`config.mk`:
```
export PLATFORM = asap7
export DESIGN_NAME = condicionador_botao
export DESIGN_NICKNAME = d
export VERILOG_FILES = /design/src/rtl/condicionador_botao.sv
export SDC_FILE = /design/constraint.sdc
export NUM_CORES = 1
export LEC_CHECK = 0
export ABC_AREA = 1
export BUFFER_PORTS_ARGS = -buffer_cell BUFx2_ASAP7_75t_R
export CORE_ASPECT_RATIO = 1.1
export CORE_MARGIN = 1.2
export CORE_UTILIZATION = 60
export CORNER = BC
export CTS_CLUSTER_SIZE = 12
export DETAILED_ROUTE_END_ITERATION = 6
export PLACE_DENSITY_LB_ADDON = 0.1
export SYNTH_ARGS = -nofsm -noshare
export SYNTH_HDL_FRONTEND = slang
export SYNTH_SLANG_ARGS = --single-unit
```
`constraint.sdc`:
```
# times in ps, capacitances in fF
create_clock -name clk -period 250 [get_ports clk]
set_input_delay 25 -clock clk [delete_from_list [all_inputs] [get_ports clk]]
set_output_delay 25 -clock clk [all_outputs]
set_load 1 [all_outputs]
```
`src/rtl/condicionador_botao.sv`:
```
// Pedestrian push-button conditioner for semaforo: synchronises and debounces bt_raw,
// latches the request until light A is green, emits one bt pulse, then rejects repeats.
module condicionador_botao #(
    parameter logic [7:0] DEBOUNCE = 8'd2,
    parameter logic [7:0] COOLDOWN = 8'd3
) (
    input  logic       clk,
    input  logic       rst,
    input  logic       bt_raw,
    input  logic [2:0] A,
    output logic       bt,
    output logic       pendente,
    output logic       ocupado
);

    typedef enum logic [1:0] {
        OCIOSO,
        PENDENTE,
        EMITE,
        ESPERA
    } estado_t;

    estado_t    estado;
    estado_t    estado_nxt;
    logic       s1;
    logic       s2;
    logic       deb_r;
    logic       deb;
    logic       deb_prev;
    logic       ev;
    logic [7:0] cnt_deb;
    logic [7:0] cnt_cool;
    logic [7:0] cnt_cool_nxt;

    // Only the verde bit of light A matters here.
    logic unused_a;
    assign unused_a = ^A[2:1];

    always_ff @(posedge clk or posedge rst) begin
        if (rst) begin
            s1 <= 1'b0;
            s2 <= 1'b0;
        end else begin
            s1 <= bt_raw;
            s2 <= s1;
        end
    end

    // Debounced level moves only after DEBOUNCE consecutive cycles of disagreement.
    always_ff @(posedge clk or posedge rst) begin
        if (rst) begin
            deb_r   <= 1'b0;
            cnt_deb <= 8'd0;
        end else if (s2 == deb_r) begin
            cnt_deb <= 8'd0;
        end else if (cnt_deb + 8'd1 == DEBOUNCE) begin
            deb_r   <= s2;
            cnt_deb <= 8'd0;
        end else if (cnt_deb != 8'hFF) begin
            cnt_deb <= cnt_deb + 8'd1;
        end
    end

    assign deb = (DEBOUNCE == 8'd0) ? s2 : deb_r;

    always_ff @(posedge clk or posedge rst) begin
        if (rst) begin
            deb_prev <= 1'b0;
        end else begin
            deb_prev <= deb;
        end
    end

    assign ev = deb & ~deb_prev;

    always_ff @(posedge clk or posedge rst) begin
        if (rst) begin
            estado   <= OCIOSO;
            cnt_cool <= 8'd0;
        end else begin
            estado   <= estado_nxt;
            cnt_cool <= cnt_cool_nxt;
        end
    end

    // Presses arriving outside OCIOSO are absorbed: one request, one pulse, no queue.
    always_comb begin
        estado_nxt   = estado;
        cnt_cool_nxt = cnt_cool;
        case (estado)
            OCIOSO: begin
                if (ev) begin
                    estado_nxt = PENDENTE;
                end
            end
            PENDENTE: begin
                if (A[0]) begin
                    estado_nxt = EMITE;
                end
            end
            EMITE: begin
                if (COOLDOWN == 8'd0) begin
                    estado_nxt = OCIOSO;
                end else begin
                    estado_nxt   = ESPERA;
                    cnt_cool_nxt = COOLDOWN - 8'd1;
                end
            end
            ESPERA: begin
                if (cnt_cool == 8'd0) begin
                    estado_nxt = OCIOSO;
                end else begin
                    cnt_cool_nxt = cnt_cool - 8'd1;
                end
            end
            default: begin
                estado_nxt = OCIOSO;
            end
        endcase
    end

    assign bt       = (estado == EMITE);
    assign pendente = (estado == PENDENTE);
    assign ocupado  = (estado == ESPERA);

endmodule

```
# ---- After elaboration in Yosys (flattened, before gate mapping)
# Index checks and enable logic that the tools add are counted.
dict set report totals {
  ff_bits 22
  out_inout_bits 3
  word_cells 38
}
dict set report classes {
  n_eq_ne 10
  mux 9
  n_addsub 2
  reduce_logical 7
  n_bitwise 3
}
# op count
set op_table {}
lappend op_table {{2-to-1 mux 8 bit} 4}
lappend op_table {{case mux 8 bit (2 select lines)} 1}
lappend op_table {{adder 8 x 1 -> 8 bit, second input constant} 1}
lappend op_table {{== test 8 x 2 -> 1 bit, second input constant} 1}
lappend op_table {{zero test 8 bit} 1}
lappend op_table {{!= test 8 bit, second input constant} 1}
lappend op_table {{case mux 2 bit (4 select lines)} 1}
lappend op_table {{subtractor 8 x 1 -> 8 bit, second input constant} 1}
lappend op_table {{2-to-1 mux 2 bit} 3}
lappend op_table {{!= test 2 bit, second input constant} 3}
lappend op_table {{== test 2 bit, second input constant} 2}
lappend op_table {{AND reduction 2 bit} 2}
lappend op_table {{AND reduction 3 bit} 1}
lappend op_table {{nonzero test 3 bit} 1}
lappend op_table {{== test 2 x 1 -> 1 bit, second input constant} 1}
lappend op_table {{zero test 2 bit} 1}
lappend op_table {{!= test 2 x 1 -> 1 bit, second input constant} 1}
lappend op_table {{inverter 1 bit} 2}
lappend op_table {{nonzero test 2 bit} 1}
lappend op_table {{bitwise AND 1 bit} 1}
lappend op_table {{== test 1 bit} 1}

# ---- Longest topological paths before layout
dict set report depth {
  ltp_word 4
  depth_mapped 9
}

# ---- Worst setup path after synthesis
# Ideal clock, no wire load.
dict set report synth_timing {
  path_type {reg-to-reg}
  startpoint {reg cnt_deb[0]}
  endpoint {reg cnt_deb[0]}
  setup_slack_ps 58.2
  required_time_ps 234.4
  stages_incl_launch_ff 9
  n_path_buf 0
  arrival_time_ps 176.2
  period_less_slack_ps 191.8
  setup_ps 15.6
  cell_sequence {DFFASRHQNx1 > NOR2x2 > NAND2x2 > NOR2x2 > INVx2 > NAND2x2 > NAND2x2 > OAI21x1 > OAI21x1}
}
dict set report synth_between {
  elab_chain_cells 4
  word_cells_on_any_way 7
  cone_classes {1 x add/sub; 2 x eq/ne; 3 x mux; 1 x reduce/logical}
}
# item line_no
set synth_rtl {}
lappend synth_rtl {{from (decl)} 31} ;# logic [7:0] cnt_deb;
lappend synth_rtl {{from (signal assigned)} 60} ;# cnt_deb <= cnt_deb + 8'd1;
lappend synth_rtl {{adder 8 x 1 -> 8 bit} {56, 60}}
lappend synth_rtl {{== test 8 x 2 -> 1 bit or 2-to-1 mux 8 bit (tied branches)} {56, 59}}
lappend synth_rtl {{2-to-1 mux 8 bit} 56} ;# end else if (cnt_deb + 8'd1 == DEBOUNCE) begin
lappend synth_rtl {{2-to-1 mux 8 bit} 54} ;# end else if (s2 == deb_r) begin
# Several ways; a longest one is shown, not always the timed one. The select of a mux whose other input is x is not followed.
# A chain may end at the register's enable or synchronous reset.

# ---- Final worst setup path
dict set report layout_timing {
  startpoint {reg cnt_cool[0]}
  endpoint {reg cnt_cool[4]}
}
dict set report layout_between {
  elab_chain_cells 3
  word_cells_on_any_way 6
  cone_classes {1 x add/sub; 1 x eq/ne; 2 x mux; 2 x reduce/logical}
}
# item line_no
set layout_rtl {}
lappend layout_rtl {{from (decl)} 32} ;# logic [7:0] cnt_cool;
lappend layout_rtl {{from (signal assigned)} 82} ;# cnt_cool <= cnt_cool_nxt;
lappend layout_rtl {{subtractor 8 x 1 -> 8 bit or zero test 8 bit (tied branches)} {113, 110}}
lappend layout_rtl {{2-to-1 mux 8 bit or != test 2 bit (tied branches)} -}
lappend layout_rtl {{case mux 8 bit (2 select lines) or AND reduction 2 bit (tied branches)} -}
# Several ways; a longest one is shown, not always the timed one. The select of a mux whose other input is x is not followed.

==> flow_metrics.py <==
metrics = {
    "yosys": {
        "synth_area_per_cell_um2": 0.148,
        "synth.area.top_cells": "DFFASRHQNx1, OAI21x1, NAND2x1, NAND2x2, NOR2x1",
        "yosysWarnings": 1,
        "seq_area_frac_synth": 0.421,
        "synth.cell_area_um2": 19.8,
        "yosysTopAreaCell": "DFFASRHQNx1",
        "synthTopCellsByCount": "DFFASRHQNx1, OAI21x1, INVx1",
        "ys.flop_type": "DFFASRHQNx1",
        "synth.ff_latch_count": 22,
        "async_flop_share": 1.00,
        "yosysUniqueCellTypes": 25,
        "yosysMostFrequentCell": "DFFASRHQNx1",
        "yosysTopAreaCellShare": 0.421,
        "netlist_instances": 134,
    },
    "grt": {
        "grt_pass1_vias": 1137,
        "grt_max_degree": 23,
        "grt_pass1_wl_um": 486,
        "grt_use_m4": 0.0148,
        "grt_use_m3": 0.123,
        "grt.m2_usage": 0.119,
        "grt_util_all_layers": 0.0565,
        "gr-total-overflow": 0,
        "grt_busiest_layer": "M3",
    },
    "setup_path": {
        "critPathCaptureType": "flip-flop",
        "path_cells": "NAND2x2, NOR2x1, NAND3x1, NOR2x2, AOI21x1, NAND2x1, OAI21x1",
        "cp_slowest_stage_delay_ps": 60,
        "crit_fanout": 6,
        "cp.arrival_ps": 234,
        "required_ps": 274,
        "rr_worst_depth": 7,
        "criticalPathCategory": "reg -> reg",
        "crit_slowest_cell": "DFFASRHQNx1",
        "worstSetupStartpointType": "flip-flop",
    },
    "cts": {
        "cts_made_buffers": 3,
        "clk_pin_slew_worst_paths_ps": 27,
        "clock-sinks": 22,
        "cts_tree": "built",
        "cts_htree_levels": 1,
        "root_buffer": "BUFx2",
        "worstSkewPairLatency_ps": 36,
        "cts.repair.resized": 0,
        "clockBufferDepth": 2,
    },
    "cells_and_area": {
        "utilization": 0.751,
        "register_area_um2": 8.34,
        "drive_gt1_frac": 0.250,
        "area_delta_synth_final_pct": 16.1,
        "antenna_cells": 0,
        "fillers": 159,
        "fin_nets": 175,
        "multi_input_area_um2": 10.4,
        "final_cells": 210,
    },
    "route": {
        "drt_iter0_markers": 6,
        "first_pass_iters": 2,
        "wl_m3_um": 148,
        "routed_via_density": 5.62,
        "ant_nets": 0,
        "routed_wl_um": 273,
        "wl_m2_um": 100,
        "wl_m4_um": 18,
        "drc_errors": 0,
        "wl_per_cell_um": 1.30,
        "vias": 1180,
    },
    "floorplanning": {
        "io_pins": 9,
        "coreArea_um2": 30.6,
        "initial_core_util": 0.647,
        "dieArea_um2": 66.4,
        "die_h_um": 8.43,
        "num_rows": 21,
        "die_w_um": 7.88,
    },
    "timing": {
        "rsz0062_at_grt": "false",
        "hold-worst-slack_ps": 9.25,
        "worst_pin_slew_ps": 131,
        "fin_tns_setup_ps": 0,
        "relSlewSlack": 0.589,
        "max_freq_ghz": 4.78,
        "hold_viol": 0,
        "post-route-min-period_ps": 209,
        "finalClockSkew_ps": 3.18,
        "slew_violations": 0,
        "setup_viol": 0,
        "layout_worst_path_cycle_share": 0.838,
    },
    "power_and_ir_drop": {
        "p_leak_nw": 10.6,
        "total_power_mw": 0.595,
        "cellPowerDensity_mw_per_mm2": 25800,
        "peakVddDrop_mv": 10.3,
    },
    "hold_path": {
        "hold_path_depth": 3,
        "hold_class": "in -> reg",
    },
    "run_status": {
        "status": "finished clean",
    },
    "placement": {
        "hpwl_um": 222,
        "port_buffers": 6,
        "dp.cells": 203,
        "place_congestion": 0.478,
    },
    "run": {
        "cap_violations": 0,
    },
}
==> path summary, 6_finish.rpt <==
| kind | from | end | slack (ps) |
|---|---|---|---|
| worst max-delay path | cnt_cool[0] | cnt_cool[4] | 41 |
| worst min-delay path | bt_raw | s1 | 9 |
| worst max register to register | cnt_cool[0] | cnt_cool[4] | 41 |
| worst min register to register | s1 | s2 | 32 |
| max in group asynchronous | rst | cnt_deb[4] | 210 |
| min in group asynchronous | rst | deb | 17 |
==> per-layer routing <==
metal / vias to the layer above / part of all wire
M5: 0 / 0.022
M4: 6 / 0.066
M6: 0 / 0
M1: 466 / -
M7: - / 0
M3: 40 / 0.54
M2: 668 / 0.37
==> cells by family after synthesis <==
kind of cell	after synthesis	synth area share
xor gates and xnor gates	6	0.0486
other	1	0.00221
and+or+nand+nor	51	0.291
DFF	22	0.421
AOI/OAI and AO/OA	32	0.186
buffers and inverters	22	0.0515
==> worst max-delay path, delay by kind of cell (launching register included) <==
kind,cells,cell delay [ps]
compound gates,2,36
simple gates,5,98
flops,1,60
==> power by group <==
| group | switching [mW] | leakage [nW] | internal, mW | total, mW |
|---|---|---|---|---|
| Clock | 0.0398 | 0.283 | 0.0343 | 0.0742 |
| Sequential | 0.0504 | 2.41 | 0.156 | 0.207 |
| Combinational | 0.188 | 7.87 | 0.125 | 0.314 |
==> metrics by stage <==
stage               setup slack, ps  area, um^2
floorplan                      58.2        20.7
global placement               48.5        22.4
detailed placement             44.0        22.4
CTS                            41.8        23.0
global route                   32.0        23.0
finish                         40.6        23.0
==> registers in the layout, indices dropped and copies added, names as in the netlist <==
register / count
deb_prev: 1
estado: 2
cnt_deb: 8
cnt_cool: 8
s1: 1
s2: 1
deb: 1
==> what timing repair did <==
| action | 4_1_cts | 5_1_grt |
|---|---|---|
| hold endpoints to repair | 2 | 0 |
| hold buffers | 3 | 0 |
| endpoints found under the setup margin | 0 | 0 |
| setup buffers | 0 | 0 |
==> cell type report <==
class,count,area share
Sequential cell,22,0.362
Timing Repair Buffer,9,0.0285
Inverter,22,0.0444
Tap cell,42,0.0532
Clock buffer,4,0.0171
Multi-Input combinational cell,89,0.452
Tie cell,22,0.0418
==> placed cells by master, fill, tap and decap left out, drive strengths merged, types with 4 or more instances in the layout <==
| cell | instances |
|---|---|
| OAI21 | 20 |
| XOR2 | 4 |
| INV | 22 |
| NAND2 | 24 |
| NOR2 | 16 |
| TIEHI | 22 |
| AO21 | 4 |
| AOI21 | 5 |
| DFFASRHQN | 22 |
| BUF | 13 |
Note: power is estimated with default switching activity, not from simulation.
